<file path="src/rtl/nw_traceback_if.sv">
// Score-RAM read port and alignment-op stream between the traceback engine
// and its neighbours (score RAM upstream, alignment formatter downstream).
interface nw_traceback_if #(
    parameter int CWIDTH = 2,
    parameter int SWIDTH = 16,
    parameter int IW     = 4
);
    logic                     rd_en;
    logic [IW-1:0]            rd_row;
    logic [IW-1:0]            rd_col;
    logic signed [SWIDTH-1:0] rd_data;

    logic                     out_valid;
    logic                     out_ready;
    logic [1:0]               out_op;
    logic [CWIDTH-1:0]        out_a;
    logic [CWIDTH-1:0]        out_b;
    logic                     out_last;

    modport master (
        output rd_en, rd_row, rd_col,
        input  rd_data,
        output out_valid, out_op, out_a, out_b, out_last,
        input  out_ready
    );

    modport slave (
        input  rd_en, rd_row, rd_col,
        output rd_data,
        input  out_valid, out_op, out_a, out_b, out_last,
        output out_ready
    );
endinterface

</file>
<file path="src/rtl/nw_traceback.sv">
// Needleman-Wunsch traceback: walks the filled score matrix from (LENGTH,LENGTH)
// to (0,0) and streams one alignment op per step, last column first.
module nw_traceback #(
    parameter int LENGTH   = 10,
    parameter int CWIDTH   = 2,
    parameter int SWIDTH   = 16,
    parameter int MATCH    = 1,
    parameter int INDEL    = -1,
    parameter int MISMATCH = -1,
    parameter int IW       = $clog2(LENGTH + 1)
) (
    input  logic                       clk,
    input  logic                       rst_n,
    input  logic                       start,
    input  logic [LENGTH*CWIDTH-1:0]   s1,
    input  logic [LENGTH*CWIDTH-1:0]   s2,
    nw_traceback_if.master             bus,
    output logic signed [SWIDTH-1:0]   final_score,
    output logic                       busy,
    output logic                       done
);
    typedef enum logic [3:0] {
        IDLE, RD_CUR, WT_CUR, RD_DIAG, WT_DIAG, RD_UP, WT_UP, EMIT, DONE
    } state_t;

    typedef enum logic [1:0] {
        OP_MATCH = 2'd0, OP_SUB = 2'd1, OP_DEL = 2'd2, OP_INS = 2'd3
    } op_t;

    localparam logic signed [SWIDTH-1:0] W_MATCH    = SWIDTH'(MATCH);
    localparam logic signed [SWIDTH-1:0] W_MISMATCH = SWIDTH'(MISMATCH);
    localparam logic signed [SWIDTH-1:0] W_INDEL    = SWIDTH'(INDEL);
    localparam logic [IW-1:0]            LEN        = IW'(LENGTH);
    localparam logic [IW-1:0]            ONE        = IW'(1);

    function automatic logic [CWIDTH-1:0] char_at(
        input logic [LENGTH*CWIDTH-1:0] str,
        input logic [IW-1:0]            idx
    );
        char_at = '0;
        for (int unsigned k = 0; k < LENGTH; k++)
            if (IW'(k + 1) == idx) char_at = str[k*CWIDTH +: CWIDTH];
    endfunction

    state_t                   r_state, w_state_d;
    logic [IW-1:0]            r_i, r_j, w_i_d, w_j_d, w_si, w_sj;
    logic signed [SWIDTH-1:0] r_cur, r_nxt, r_final, w_cur_d, w_nxt_d, w_final_d, w_scur;
    logic [LENGTH*CWIDTH-1:0] r_s1, r_s2, w_s1_d, w_s2_d;
    op_t                      r_op, w_op_d;
    logic [CWIDTH-1:0]        r_a, r_b, w_a_d, w_b_d, w_ca, w_cb;
    logic                     r_last, w_last_d;
    logic                     r_rd_en, w_rd_en_d;
    logic [IW-1:0]            r_rd_row, r_rd_col, w_rd_row_d, w_rd_col_d;
    logic                     r_out_valid, w_out_valid_d;
    logic                     r_busy, w_busy_d, r_done, w_done_d;
    logic                     w_step;
    logic signed [SWIDTH-1:0] w_diag_w;

    assign w_ca     = char_at(r_s1, r_i);
    assign w_cb     = char_at(r_s2, r_j);
    assign w_diag_w = (w_ca == w_cb) ? W_MATCH : W_MISMATCH;

    always_comb begin
        w_state_d  = r_state;
        w_i_d      = r_i;
        w_j_d      = r_j;
        w_cur_d    = r_cur;
        w_nxt_d    = r_nxt;
        w_final_d  = r_final;
        w_s1_d     = r_s1;
        w_s2_d     = r_s2;
        w_op_d     = r_op;
        w_a_d      = r_a;
        w_b_d      = r_b;
        w_last_d   = r_last;
        w_rd_row_d = r_rd_row;
        w_rd_col_d = r_rd_col;
        w_step     = 1'b0;
        w_si       = r_i;
        w_sj       = r_j;
        w_scur     = r_cur;

        case (r_state)
            IDLE: begin
                if (start) begin
                    w_s1_d     = s1;
                    w_s2_d     = s2;
                    w_i_d      = LEN;
                    w_j_d      = LEN;
                    w_rd_row_d = LEN;
                    w_rd_col_d = LEN;
                    w_state_d  = RD_CUR;
                end
            end
            RD_CUR:  w_state_d = WT_CUR;
            WT_CUR: begin
                w_cur_d   = bus.rd_data;
                w_final_d = bus.rd_data;
                w_scur    = bus.rd_data;
                w_step    = 1'b1;
            end
            RD_DIAG: w_state_d = WT_DIAG;
            WT_DIAG: begin
                if (r_cur == bus.rd_data + w_diag_w) begin
                    w_op_d    = (w_ca == w_cb) ? OP_MATCH : OP_SUB;
                    w_a_d     = w_ca;
                    w_b_d     = w_cb;
                    w_nxt_d   = bus.rd_data;
                    w_last_d  = (r_i == ONE) && (r_j == ONE);
                    w_state_d = EMIT;
                end else begin
                    w_rd_row_d = r_i - 1'b1;
                    w_rd_col_d = r_j;
                    w_state_d  = RD_UP;
                end
            end
            RD_UP:   w_state_d = WT_UP;
            WT_UP: begin
                // Anything that is neither diagonal nor up falls to left, so an
                // inconsistent matrix still shrinks j and the walk terminates.
                if (r_cur == bus.rd_data + W_INDEL) begin
                    w_op_d   = OP_DEL;
                    w_a_d    = w_ca;
                    w_b_d    = '0;
                    w_nxt_d  = bus.rd_data;
                    w_last_d = (r_i == ONE) && (r_j == '0);
                end else begin
                    w_op_d   = OP_INS;
                    w_a_d    = '0;
                    w_b_d    = w_cb;
                    w_nxt_d  = r_cur - W_INDEL;
                    w_last_d = (r_i == '0) && (r_j == ONE);
                end
                w_state_d = EMIT;
            end
            EMIT: begin
                if (bus.out_ready) begin
                    case (r_op)
                        OP_MATCH, OP_SUB: begin
                            w_si = r_i - 1'b1;
                            w_sj = r_j - 1'b1;
                        end
                        OP_DEL:  w_si = r_i - 1'b1;
                        default: w_sj = r_j - 1'b1;
                    endcase
                    w_i_d   = w_si;
                    w_j_d   = w_sj;
                    w_cur_d = r_nxt;
                    w_scur  = r_nxt;
                    w_step  = 1'b1;
                end
            end
            DONE:    w_state_d = IDLE;
            default: w_state_d = IDLE;
        endcase

        // Edge-of-matrix steps need no read, so they re-enter EMIT directly.
        if (w_step) begin
            if ((w_si == '0) && (w_sj == '0)) begin
                w_state_d = DONE;
            end else if (w_si == '0) begin
                w_op_d    = OP_INS;
                w_a_d     = '0;
                w_b_d     = char_at(r_s2, w_sj);
                w_nxt_d   = w_scur - W_INDEL;
                w_last_d  = (w_sj == ONE);
                w_state_d = EMIT;
            end else if (w_sj == '0) begin
                w_op_d    = OP_DEL;
                w_a_d     = char_at(r_s1, w_si);
                w_b_d     = '0;
                w_nxt_d   = w_scur - W_INDEL;
                w_last_d  = (w_si == ONE);
                w_state_d = EMIT;
            end else begin
                w_rd_row_d = w_si - 1'b1;
                w_rd_col_d = w_sj - 1'b1;
                w_state_d  = RD_DIAG;
            end
        end

        w_rd_en_d     = (w_state_d == RD_CUR) || (w_state_d == RD_DIAG) || (w_state_d == RD_UP);
        w_out_valid_d = (w_state_d == EMIT);
        w_busy_d      = (w_state_d != IDLE) && (w_state_d != DONE);
        w_done_d      = (w_state_d == DONE);
    end

    always_ff @(posedge clk or negedge rst_n) begin
        if (!rst_n) begin
            r_state     <= IDLE;
            r_i         <= '0;
            r_j         <= '0;
            r_cur       <= '0;
            r_nxt       <= '0;
            r_final     <= '0;
            r_s1        <= '0;
            r_s2        <= '0;
            r_op        <= OP_MATCH;
            r_a         <= '0;
            r_b         <= '0;
            r_last      <= 1'b0;
            r_rd_en     <= 1'b0;
            r_rd_row    <= '0;
            r_rd_col    <= '0;
            r_out_valid <= 1'b0;
            r_busy      <= 1'b0;
            r_done      <= 1'b0;
        end else begin
            r_state     <= w_state_d;
            r_i         <= w_i_d;
            r_j         <= w_j_d;
            r_cur       <= w_cur_d;
            r_nxt       <= w_nxt_d;
            r_final     <= w_final_d;
            r_s1        <= w_s1_d;
            r_s2        <= w_s2_d;
            r_op        <= w_op_d;
            r_a         <= w_a_d;
            r_b         <= w_b_d;
            r_last      <= w_last_d;
            r_rd_en     <= w_rd_en_d;
            r_rd_row    <= w_rd_row_d;
            r_rd_col    <= w_rd_col_d;
            r_out_valid <= w_out_valid_d;
            r_busy      <= w_busy_d;
            r_done      <= w_done_d;
        end
    end

    assign bus.rd_en     = r_rd_en;
    assign bus.rd_row    = r_rd_row;
    assign bus.rd_col    = r_rd_col;
    assign bus.out_valid = r_out_valid;
    assign bus.out_op    = r_op;
    assign bus.out_a     = r_a;
    assign bus.out_b     = r_b;
    assign bus.out_last  = r_last;
    assign final_score   = r_final;
    assign busy          = r_busy;
    assign done          = r_done;
endmodule

</file>
<file path="src/flat_wrapper.sv">
// flat-port wrapper written by rule: the top's interface ports become plain ports
module nw_traceback_flat 
#(
    parameter int LENGTH   = 10,
    parameter int CWIDTH   = 2,
    parameter int SWIDTH   = 16,
    parameter int MATCH    = 1,
    parameter int INDEL    = -1,
    parameter int MISMATCH = -1,
    parameter int IW       = $clog2(LENGTH + 1)
)
  (clk, rst_n, start, s1, s2, final_score, busy, done, bus_rd_en, bus_rd_row, bus_rd_col, bus_rd_data, bus_out_valid, bus_out_op, bus_out_a, bus_out_b, bus_out_last, bus_out_ready);
  nw_traceback_if #(.CWIDTH(CWIDTH), .SWIDTH(SWIDTH), .IW(IW)) bus_i ();
  input  logic clk;
  input  logic rst_n;
  input  logic start;
  input  logic [LENGTH*CWIDTH-1:0] s1;
  input  logic [LENGTH*CWIDTH-1:0] s2;
  output logic signed [SWIDTH-1:0] final_score;
  output logic busy;
  output logic done;
  output wire logic [$bits(bus_i.rd_en)-1:0] bus_rd_en;
  output wire logic [$bits(bus_i.rd_row)-1:0] bus_rd_row;
  output wire logic [$bits(bus_i.rd_col)-1:0] bus_rd_col;
  input wire logic [$bits(bus_i.rd_data)-1:0] bus_rd_data;
  output wire logic [$bits(bus_i.out_valid)-1:0] bus_out_valid;
  output wire logic [$bits(bus_i.out_op)-1:0] bus_out_op;
  output wire logic [$bits(bus_i.out_a)-1:0] bus_out_a;
  output wire logic [$bits(bus_i.out_b)-1:0] bus_out_b;
  output wire logic [$bits(bus_i.out_last)-1:0] bus_out_last;
  input wire logic [$bits(bus_i.out_ready)-1:0] bus_out_ready;
  assign bus_rd_en = bus_i.rd_en;
  assign bus_rd_row = bus_i.rd_row;
  assign bus_rd_col = bus_i.rd_col;
  assign bus_i.rd_data = bus_rd_data;
  assign bus_out_valid = bus_i.out_valid;
  assign bus_out_op = bus_i.out_op;
  assign bus_out_a = bus_i.out_a;
  assign bus_out_b = bus_i.out_b;
  assign bus_out_last = bus_i.out_last;
  assign bus_i.out_ready = bus_out_ready;
  nw_traceback #(.LENGTH(LENGTH), .CWIDTH(CWIDTH), .SWIDTH(SWIDTH), .MATCH(MATCH), .INDEL(INDEL), .MISMATCH(MISMATCH), .IW(IW)) u_core (.clk(clk), .rst_n(rst_n), .start(start), .s1(s1), .s2(s2), .bus(bus_i), .final_score(final_score), .busy(busy), .done(done));
endmodule
</file>
<file path="config.mk">
export PLATFORM = ihp-sg13g2
export DESIGN_NAME = nw_traceback_flat
export DESIGN_NICKNAME = d
export VERILOG_FILES = /design/src/rtl/nw_traceback_if.sv /design/src/rtl/nw_traceback.sv /design/src/flat_wrapper.sv
export SDC_FILE = /design/constraint.sdc
export NUM_CORES = 1
export LEC_CHECK = 0
export BUFFER_PORTS_ARGS = -buffer_cell sg13g2_buf_2
export CAP_MARGIN = 0
export CORE_MARGIN = 20
export CORE_UTILIZATION = 38
export CTS_BUF_LIST = sg13g2_buf_2
export CTS_CLUSTER_SIZE = 7
export DETAILED_ROUTE_END_ITERATION = 16
export GPL_ROUTABILITY_DRIVEN = 1
export GPL_TIMING_DRIVEN = 0
export SYNTH_ARGS = -nofsm -noshare
export SYNTH_HDL_FRONTEND = slang
export SYNTH_SLANG_ARGS = --single-unit
</file>
<file path="constraint.sdc">
create_clock -name clk -period 2.7 [get_ports clk]
set_input_delay 0.135 -clock clk [delete_from_list [all_inputs] [get_ports clk]]
set_output_delay 0.135 -clock clk [all_outputs]
set_load 0.01 [all_outputs]
</file>
==> results of run 1 <==
## power by group
| part | switching [W] | internal (W) |
|---|---|---|
| Sequential | 0.000355 | 0.00347 |
| Combinational | 0.00317 | 0.00308 |
| Clock | 0.000508 | 0.000367 |
## worst register-to-register path: stages, from the launching register on
cell and delay (ns):
dfrbpq_2 0.21, buf_16 0.08, buf_1 0.06, nor2_1 0.03, a22oi_1 0.10, o21ai_1 0.11
a221oi_1 0.23, buf_4 0.17, buf_16 0.08, xnor2_1 0.08, buf_4 0.11, buf_8 0.08
buf_8 0.07, buf_8 0.08, a221oi_1 0.07, a21o_1 0.13, or4_1 0.25, buf_2 0.11
or2_1 0.12, nor3_2 0.13, buf_8 0.13, mux2_1 0.16, a221oi_1 0.11
## repair_timing
action | CTS | global route
setup buffers | 46 | 5
resized for setup | 105 | 24
hold endpoints to repair | 53 | 3
pin swaps | 43 | 21
setup endpoints to repair | 35 | 35
hold buffers | 53 | 3
## layer usage
metal   global-route usage (%)  routed length (um)  part of all wire (%)
Metal2                   22.65               21240                    47
Metal3                   15.70               20210                    45
Metal4                  0.5348                3244                   7.2
Metal5                       0                  90                  0.20
## final cells by class
cell class | count | area share (%)
inverters | 69 | 1.884
repair buffers | 268 | 15.68
clock inverters | 10 | 0.2705
plain buffers | 96 | 5.374
multi-input cells | 787 | 45.81
flip-flops and latches | 118 | 28.77
clock buffers | 49 | 2.209
## per-stage QoR
step / power [W] / util [%] / hold slack, ns / setup slack, ns
final: 0.01095 / 48.67 / 0.05926 / -0.1660
after global routing: 0.01156 / 48.67 / 0.003634 / -0.2885
after CTS: 0.01073 / 48.11 / 0.005256 / -0.06976
after detailed placement: 0.008853 / 42.44 / 0.3082 / -0.9716
after global placement: 0.008559 / 41.06 / 0.3061 / -0.4280
after floorplan: 0.007296 / - / 0.2320 / 0.2747
## cells in the final DEF, fill, tap and decap left out, drive strengths merged, types with 22 or more instances in the layout
master / count
o21ai: 68
nor2: 59
xor2: 23
nor3: 63
a21o: 23
inv: 79
nand3: 42
a221oi: 45
and2: 22
xnor2: 59
buf: 357
nand2: 47
a22oi: 41
dfrbpq: 118
mux2: 92
dlygate4sd3: 56
a21oi: 70
## sequential cells by signal, indices dropped and copies added, names as in the netlist, 16 cells and up
signal and count:
u_core.final_score 16, u_core.r_cur 16, u_core.r_nxt 16, u_core.r_s1 20
u_core.r_s2 20
## path summary, 6_finish.rpt
path                                            start               endpoint  cells past startpoint
worst max-delay path                    u_core.r_j[2]   u_core.bus.rd_row[1]                     22
worst min-delay path                            start          u_core.r_j[0]                      4
worst max register to register          u_core.r_j[2]   u_core.bus.rd_row[1]                     22
worst min register to register  u_core.final_score[7]  u_core.final_score[7]                      1
max in group asynchronous                       rst_n  u_core.final_score[3]                      4
min in group asynchronous                       rst_n       u_core.r_cur[13]                      2
## cells by family (layout without fill, tap and decap cells)
| logic type | Yosys count | in the layout | share of synthesized area [%] |
|---|---|---|---|
| buf+inv | 170 | 492 | 8.936 |
| mux | 93 | 93 | 10.52 |
| xor+xnor | 82 | 82 | 7.337 |
| compound gates | 247 | 247 | 16.35 |
| flops | 118 | 118 | 35.63 |
| simple gates | 365 | 365 | 21.22 |
==> metrics, run 1 <==
RSZ-0062 raised after global routing=true; Die Ht=246.6 um; largest net degree at the start of global routing=17; outcome=complete, but fails checks; vias per std cell=6.749; dominant cell type by count on the critical path=buf_8; Leak=1453 nW; Post-synth top cells=118 x dfrbpq_1, 92 x mux2_1, 69 x inv_1; tap cells=0; Fin. Hold Viols=0; R2R setup slack=-0.17 ns; Root Buffer=buf_2; total CTS buffers=49; Final ANT Viol Nets=0; CP Buf/Inv Count=10; syn nets=1135; post-synth cell types=35; final setup vio count=35; post-synth top area share=35.63%; max-fanout violation count=1; routed len/inst=32.06 um; element type at the critical path start=flop; slowest CP cell=or4_1; CTS tree=built; gr ovfl total=0; Worst Setup End Kind=flop; Tcrit/Tclk final=106.1%; starting density of the core=39.24%; Worst-Margin Slew=0.3819 ns; Final WS setup=-0.1660 ns; Placer Congestion=0.4908; clock sink count=118; Clock Latency Late Sink=0.45 ns; die area=0.06083 mm2; I/O pin total=95; CP max stage delay=0.25 ns; vias in the first global route=9546; global-route wire length before repair=66960 um; Main synth FF type=dfrbpq_1; Placed Cells=1237; syn avg cell area=15.09 um2; min cycle time layout=2.866 ns; wirelength, routed=44790 um; die width=246.6 um; register area=0.005790 mm2; cell chain of the critical path=buf_16 > buf_1 > nor2_1 > a22oi_1 > o21ai_1 > a221oi_1 > buf_4 > buf_16 > xnor2_1 > buf_4 > buf_8 > buf_8 > buf_8 > a221oi_1 > a21o_1 > or4_1 > buf_2 > or2_1 > nor3_2 > buf_8 > mux2_1 > a221oi_1; gr usage total=9.527%; multi-input logic area=0.009219 mm2; DRC violations left=0; Fin Clk Skew=0.02811 ns; Synth Instances=1075; Crit Path Max Fanout=8; count leader, synth=dfrbpq_1; clock slew at reported path FFs=0.05 ns; Synth area leaders=dfrbpq_1 36%, mux2_1 10%, xnor2_1 5.3%, a221oi_1 4.0%, a21oi_1 3.8%; via count=9429; Nets=1449; area delta synth->final=24.03%; Arrival @ worst endpoint=3.16 ns; share of layout cells above drive strength 1=19.33%; post-synthesis sequential area ratio=35.63%; dpl hpwl=33950 um; fin area=0.02012 mm2; Yosys Warn Count=1; fin cells=1397; Fillers=2446; Max IR drop VDD=9331 uV; top cell type by total area after synthesis=dfrbpq_1; power per cell area=544.1 mW/mm2; failing checks=fanout limit, setup timing; initial antenna violation count=0; WS Path Type=flop to flop; Peak Freq=0.3489 GHz; Max-Cap Viols=0; Iteration-0 DRC Markers=759; Slew Limit Fails=0; Placed Area=0.01755 mm2; CORE AREA=0.04135 mm2; synthesized area=0.01622 mm2; synthesis-stage register bit count=118; Longest Clk Path Bufs=3; ANT cells=0; Worst Hold Class=input port to flop; Rel. slew slack=84.77%; DR pass1 iterations=4; H-tree depth=5; # port buffers=83; row count=53; Post-Route Setup TNS=-3.120 ns; Top Family by Delay on Critical Path=buffers and inverters; Critical Path RT=2.99 ns
Note: power is estimated with default switching activity, not from simulation.
==> run 2, diff against run 1 <==
Settings changed: CELL_PAD_IN_SITES_DETAIL_PLACEMENT from default to 0, CELL_PAD_IN_SITES_GLOBAL_PLACEMENT from default to 1, CORE_ASPECT_RATIO from default to 1.2, HOLD_SLACK_MARGIN from default to 0.03, PLACE_DENSITY_LB_ADDON from default to 0.1.
==> run 2 against run 1 <==
The run still ends with fanout limit, setup timing unresolved. Largest power group unchanged. Maximum frequency rose by 0.54%. Design area rose by 1.1%. Die area rose by 0.11%. Critical path depth rose by 1. Power rose by 0.40%. Largest cell class unchanged. Setup slack improved by 0.015 ns. First-iteration DRC count fell by 13%. Flip-flop and latch count did not move.
==> metrics, run 2 (synthesized netlist as in run 1, its figures left out) <==
outcome=complete, but fails checks; failing checks=fanout limit, setup timing; gr ovfl total=0 (unchanged); # port buffers=83 (unchanged); Final Util=48.49% (-0.18 points); vias in the first global route=9395 (-1.6%); max-fanout violation count=1 (unchanged); I/O pin total=95 (unchanged); CTS tree=built; RSZ-0062 raised after global routing=true; via count=9363 (-0.70%); vias per std cell=6.571 (-2.7%); Fin. Hold Viols=0 (unchanged); fin cells=1425 (+2.0%); Reg power frac=34.8% (about the same); tap cells=0 (unchanged); Peak Freq=0.3508 GHz (+0.54%); share of layout cells above drive strength 1=18.53% (-0.80 points); Tcrit/Tclk final=105.6% (-0.57 points); Crit Path Max Fanout=8 (unchanged); global-route wire length before repair=69310 um (+3.5%); Hold Crit Depth=4 (unchanged); Max IR drop VDD=16920 uV (+81%); total CTS buffers=49 (unchanged); element type at the critical path start=flop; initial antenna violation count=1 (+1); Leak=1466 nW (+0.88%); Placed Cells=1237 (unchanged); Iteration-0 DRC Markers=658 (-13%); Worst Hold Class=input port to flop; final setup vio count=35 (unchanged); Root Buffer=buf_2; most common cell after layout, fill and taps aside=buf_1; H-tree depth=5 (unchanged); largest net degree at the start of global routing=17 (unchanged); area delta synth->final=25.41%; power per cell area=540.3 mW/mm2 (-0.70%); worst reg2reg path depth=23 (+4.5%); most frequent cells in the layout=177 x buf_1, 158 x buf_2, 112 x dfrbpq_1, 92 x mux2_1, 77 x inv_1; Longest Clk Path Bufs=3 (unchanged); dpl hpwl=35830 um (+5.5%); Arrival @ worst endpoint=3.14 ns (-0.02 ns); routed len/inst=32.96 um (+2.8%); Critical Path RT=2.99 ns (about the same); ANT cells=0 (unchanged); Rel. slew slack=84.50% (-0.27 points); clock slew at reported path FFs=0.06 ns (about the same); DR pass1 iterations=5 (+1); gr usage total=10.17% (+0.65 points); Worst-Margin Slew=0.3886 ns (+0.006671 ns); Max-Cap Viols=0 (unchanged); DRC violations left=0 (unchanged); WS Path Type=flop to flop; multi-input logic area=0.009201 mm2 (-0.20%); Die Ht=266.4 um (+8.0%); Fin Clk Skew=0.02585 ns (-0.002258 ns); Fillers=2555 (+4.5%); clock power share=8.1% (about the same); die area=0.06089 mm2 (+0.11%); min cycle time layout=2.851 ns (-0.01548 ns); top flop regs=u_core.r_s1: 20 flops, u_core.r_s2: 20 flops; CORE AREA=0.04196 mm2 (+1.5%); Final WS setup=-0.1506 ns (+0.01548 ns); switching power total=0.004040 W (+0.26%); cell internal pwr=0.006951 W (+0.48%); Comb power frac=57.1% (about the same); Worst Setup End Kind=flop; Clock Latency Late Sink=0.43 ns (-0.02 ns); die width=228.6 um (-7.3%); Nets=1477 (+1.9%); clock sink count=118 (unchanged); register area=0.005792 mm2 (about the same); Sw Ratio=36.76% (-0.051 points); wirelength, routed=46960 um (+4.8%); row count=59 (+11%); Placer Congestion=0.5102 (+4.0%); Final ANT Viol Nets=0 (unchanged); Slew Limit Fails=0 (unchanged); starting density of the core=38.66% (-0.57 points)
run 2: cell types whose count changed in the layout (fill, tap and decap cells not counted), sizes merged:
cell | before | now
buf | 357 | 387
dlygate4sd3 | 56 | 54
run 2: path summary, 6_finish.rpt:
check                                     start              endpoint  slack, ns
hold / removal                  bus_rd_data[13]      u_core.r_nxt[13]        0.1
setup reg to reg                  u_core.r_j[1]       u_core.r_nxt[9]      -0.15
max in group asynchronous                 rst_n  u_core.bus.rd_row[3]       1.69
setup / recovery                  u_core.r_j[1]       u_core.r_nxt[9]      -0.15
min in group asynchronous                 rst_n      u_core.r_cur[12]       0.19
hold reg to reg            u_core.bus.rd_col[0]  u_core.bus.rd_col[0]       0.32
run 2: repair_timing:
| action | 4_1_cts | 5_1_grt |
|---|---|---|
| hold endpoints to repair | 54 | 1 |
| resized for setup | 106 | 26 |
| setup buffers | 62 | 24 |
| pin swaps | 51 | 37 |
| endpoints found under the setup margin | 35 | 35 |
| hold buffers | 53 | 1 |
run 2: power by group through the flow:
stage	combinational, W	sequential, W	clock [W]
floorplan	0.00353	0.00377	0
global placement	0.00484	0.00386	0
detailed placement	0.00505	0.00386	0
CTS	0.00591	0.00383	0.000908
global route	0.00677	0.00390	0.00100
finish	0.00627	0.00383	0.000893
run 2: stage by stage:
| stage | worst slack (ns) | power (W) | instance area, um2 | hold WS (ns) | TNS (ns) |
|---|---|---|---|---|---|
| floorplan | 0.2747 | 0.007296 | 16220 | 0.2320 | 0 |
| global placement | -0.5031 | 0.008703 | 16980 | 0.2941 | -9.070 |
| detailed placement | -1.058 | 0.008910 | 17550 | 0.2932 | -31.99 |
| CTS | -0.1076 | 0.01065 | 19990 | 0.06184 | -0.8977 |
| global route | -0.3564 | 0.01167 | 20350 | 0.04172 | -10.52 |
| finish | -0.1506 | 0.01099 | 20350 | 0.09602 | -3.421 |
run 2: area by class of cell:
class                   count  share of cell area (%)
multi-input cells         787                   45.22
flip-flops and latches    118                   28.46
repair buffers            295                   16.68
plain buffers              97                   5.306
clock buffers              49                   2.185
inverters                  69                   1.882
clock inverters            10                  0.2675
run 2: metal layers:
metal	GRT usage, %	routed length (um)	vias up
Metal1	-	-	4600
Metal2	27.07	25310	4430
Metal3	14.70	18930	329
Metal4	0.3413	2706	4
Metal5	0	17	-
run 2: critical path, stage by stage, from the launching register on:
cell	delay, ns
dfrbpq_2	0.23
buf_8	0.09
nand3b_1	0.07
a21o_1	0.11
o21ai_1	0.07
a221oi_1	0.20
buf_4	0.18
buf_16	0.08
xnor2_1	0.08
buf_4	0.12
buf_16	0.07
buf_1	0.08
buf_8	0.08
buf_8	0.07
a21o_1	0.13
nand3_1	0.11
a22oi_1	0.18
nand4_1	0.18
buf_2	0.15
buf_1	0.08
buf_1	0.08
nor3_2	0.10
o21ai_1	0.09
a22oi_1	0.10
==> run 3, diff against run 2 <==
Settings changed: CORE_UTILIZATION 38 to 42.
==> run 3 against run 2 <==
The run still ends with fanout limit, setup timing unresolved. Critical path depth fell by 1. Routed wire length fell by 3.8%. Sequential share of layout area rose by 0.088 points. Design area fell by 0.28%. First-iteration DRC count fell by 6.4%. Die area fell by 8.0%. Power rose by 0.45%. Clock-buffer cell count did not move. Critical endpoint is now u_core.bus.out_b[0]. Largest cell class unchanged. Largest power group unchanged.
==> metrics, run 3 (synthesized netlist as in run 1, its figures left out) <==
outcome=complete, but fails checks; failing checks=fanout limit, setup timing; power per cell area=544.2 mW/mm2 (+0.73%); Nets=1470 (-0.47%); worst reg2reg path depth=22 (-4.3%); R2R Path Start=u_core.r_i[3]; vias in the first global route=9269 (-1.3%); R2R setup slack=-0.12 ns (+0.03 ns); Worst-Margin Slew=0.3960 ns (+0.007362 ns); Max IR drop VDD=6015 uV (-64%); Die Ht=255.3 um (-4.1%); vias per std cell=6.665 (+1.4%); ANT cells=0 (unchanged); most frequent cells in the layout=170 x buf_2, 165 x buf_1, 111 x dfrbpq_1, 92 x mux2_1, 77 x inv_1; post-place setup slack=-1.016 ns (+0.04151 ns); routed len/inst=31.86 um (-3.3%); register area=0.005793 mm2 (about the same); Placer Congestion=0.5055 (-0.92%); Fin Clk Skew=0.02881 ns (+0.002954 ns); top flop regs=u_core.r_s1: 20 flops, u_core.r_s2: 20 flops; DR pass1 iterations=5 (unchanged); Worst Setup End Kind=flop; cell chain of the critical path=buf_16 > buf_8 > mux2_1 > nand3_1 > o21ai_1 > nor4_2 > xnor2_1 > buf_2 > buf_16 > buf_16 > buf_2 > and3_1 > nor3_2 > or4_1 > buf_1 > buf_1 > buf_1 > nor2_1 > nand4_1 > buf_2 > a21o_1 > o21ai_1; via count=9451 (+0.94%); Critical Path RT=3.01 ns (+0.02 ns); die area=0.05602 mm2 (-8.0%); initial antenna violation count=0 (-1); Clock Latency Late Sink=0.44 ns (about the same); Longest Clk Path Bufs=3 (unchanged); CORE AREA=0.03790 mm2 (-9.7%); Worst Hold Launch=bus_rd_data[13]; WS Path Type=flop to flop; Root Buffer=buf_2; slowest CP cell=or4_1; DRC violations left=0 (unchanged); gr ovfl total=0 (unchanged); gr usage total=10.65% (+0.48 points); starting density of the core=42.81% (+4.1 points); Worst Hold Path EP=u_core.r_nxt[13]; Worst Hold Class=input port to flop; RSZ-0062 raised after global routing=true; Crit Path Max Fanout=8 (unchanged); total CTS buffers=49 (unchanged); Rel. slew slack=84.21% (-0.29 points); min cycle time layout=2.824 ns (-0.02649 ns); dpl hpwl=34500 um (-3.7%); end of the worst register-to-register path=u_core.bus.out_b[0]; tap cells=0 (unchanged); Min Hold Slack=0.09103 ns (-0.004999 ns); Final ANT Viol Nets=0 (unchanged); Top Family by Delay on Critical Path=simple AND/OR/NAND/NOR gates; # port buffers=83 (unchanged); H-tree depth=5 (unchanged); Leak=1226 nW (-16%); CTS tree=built; element type at the critical path start=flop; clock slew at reported path FFs=0.06 ns (about the same); Iteration-0 DRC Markers=616 (-6.4%); final setup vio count=34 (-2.9%); CP Buf/Inv Count=10 (-1); Arrival @ worst endpoint=3.13 ns (about the same); Fillers=2182 (-15%); clock sink count=118 (unchanged); Fin. Hold Viols=0 (unchanged); Tcrit/Tclk final=104.6% (-0.98 points); Final WS setup=-0.1241 ns (+0.02649 ns); Max-Cap Viols=0 (unchanged); I/O pin total=95 (unchanged); multi-input logic area=0.009243 mm2 (+0.45%); wirelength, routed=45180 um (-3.8%); Slew Limit Fails=0 (unchanged); largest net degree at the start of global routing=17 (unchanged); Final Util=53.54% (+5.1 points); share of layout cells above drive strength 1=19.46% (+0.94 points); global-route wire length before repair=67630 um (-2.4%); Hold Crit Depth=4 (unchanged); Peak Freq=0.3541 GHz (+0.94%); die width=219.4 um (-4.0%); max-fanout violation count=1 (unchanged); most common cell after layout, fill and taps aside=buf_2; CP max stage delay=0.27 ns (+0.04 ns); area delta synth->final=25.06%; row count=56 (-5.1%)
-- run 3: cell types whose count changed in the layout (fill, tap and decap cells not counted), moves of 2 or more --
| cell | delta |
|---|---|
| buf_8 | -9 |
| buf_2 | +12 |
| a21oi_2 | +3 |
| a21oi_1 | -3 |
| buf_1 | -12 |
| nor2_2 | -3 |
| nor3_2 | +4 |
| buf_16 | +2 |
| nor2_1 | +3 |
| nor3_1 | -4 |
-- run 3: layer usage --
metal / vias to the layer above / track usage [%] / wire length (um)
Metal5: - / 0 / 34
Metal4: 7 / 0.4406 / 2830
Metal3: 379 / 15.11 / 18120
Metal2: 4472 / 28.63 / 24200
Metal1: 4593 / - / -
-- run 3: cell type report --
class / count / area share [%]
Buffer: 95 / 5.097
Clock buffer: 49 / 2.191
Clock inverter: 10 / 0.2683
Timing Repair Buffer: 290 / 16.45
Inverter: 69 / 1.887
Multi-Input combinational cell: 787 / 45.55
Sequential cell: 118 / 28.55
-- run 3: worst register-to-register path: cells and delay by family, from the launching register on --
family	cells	stage delay [ns]
and+or+nand+nor	7	0.93
buffers and inverters	10	0.92
AOI/OAI and AO/OA	3	0.28
DFF	1	0.22
muxes	1	0.17
xor gates and xnor gates	1	0.17
-- run 3: worst max path at each step --
stage	from	to	slack, ns	depth (start not counted)
after CTS	u_core.r_j[2]	u_core.bus.rd_row[1]	-0.11	22
final	u_core.r_i[3]	u_core.bus.out_b[0]	-0.12	22
after global placement	u_core.r_j[2]	u_core.bus.rd_row[1]	-0.46	15
after detailed placement	u_core.r_i[1]	u_core.bus.out_b[0]	-1.02	22
after floorplan	u_core.r_i[3]	u_core.bus.rd_col[1]	0.27	16
after global routing	u_core.r_j[2]	u_core.bus.rd_row[1]	-0.27	18
-- run 3: per-stage QoR --
step	std cells	cell area (um2)	total power [W]	setup TNS (ns)
6_report	1418	20290	0.01104	-2.274
3_5_place_dp	1236	17540	0.008860	-31.78
5_1_grt	1418	20290	0.01169	-7.748
3_3_place_gp	1158	16980	0.008660	-7.497
4_1_cts	1407	20090	0.01083	-2.009
2_1_floorplan	1075	16220	0.007296	0
-- run 3: power by group --
group | switching [W] | internal [W]
Sequential | 0.000359 | 0.00347
Combinational | 0.00318 | 0.00316
Clock | 0.000507 | 0.000367
Total | 0.00404 | 0.00700
-- run 3: timing repair --
item,in CTS,in global routing
pin swaps,72,50
hold buffers,53,1
endpoints found under the setup margin,35,35
gates resized for setup,115,36
hold endpoints to repair,54,1
setup buffers,70,15
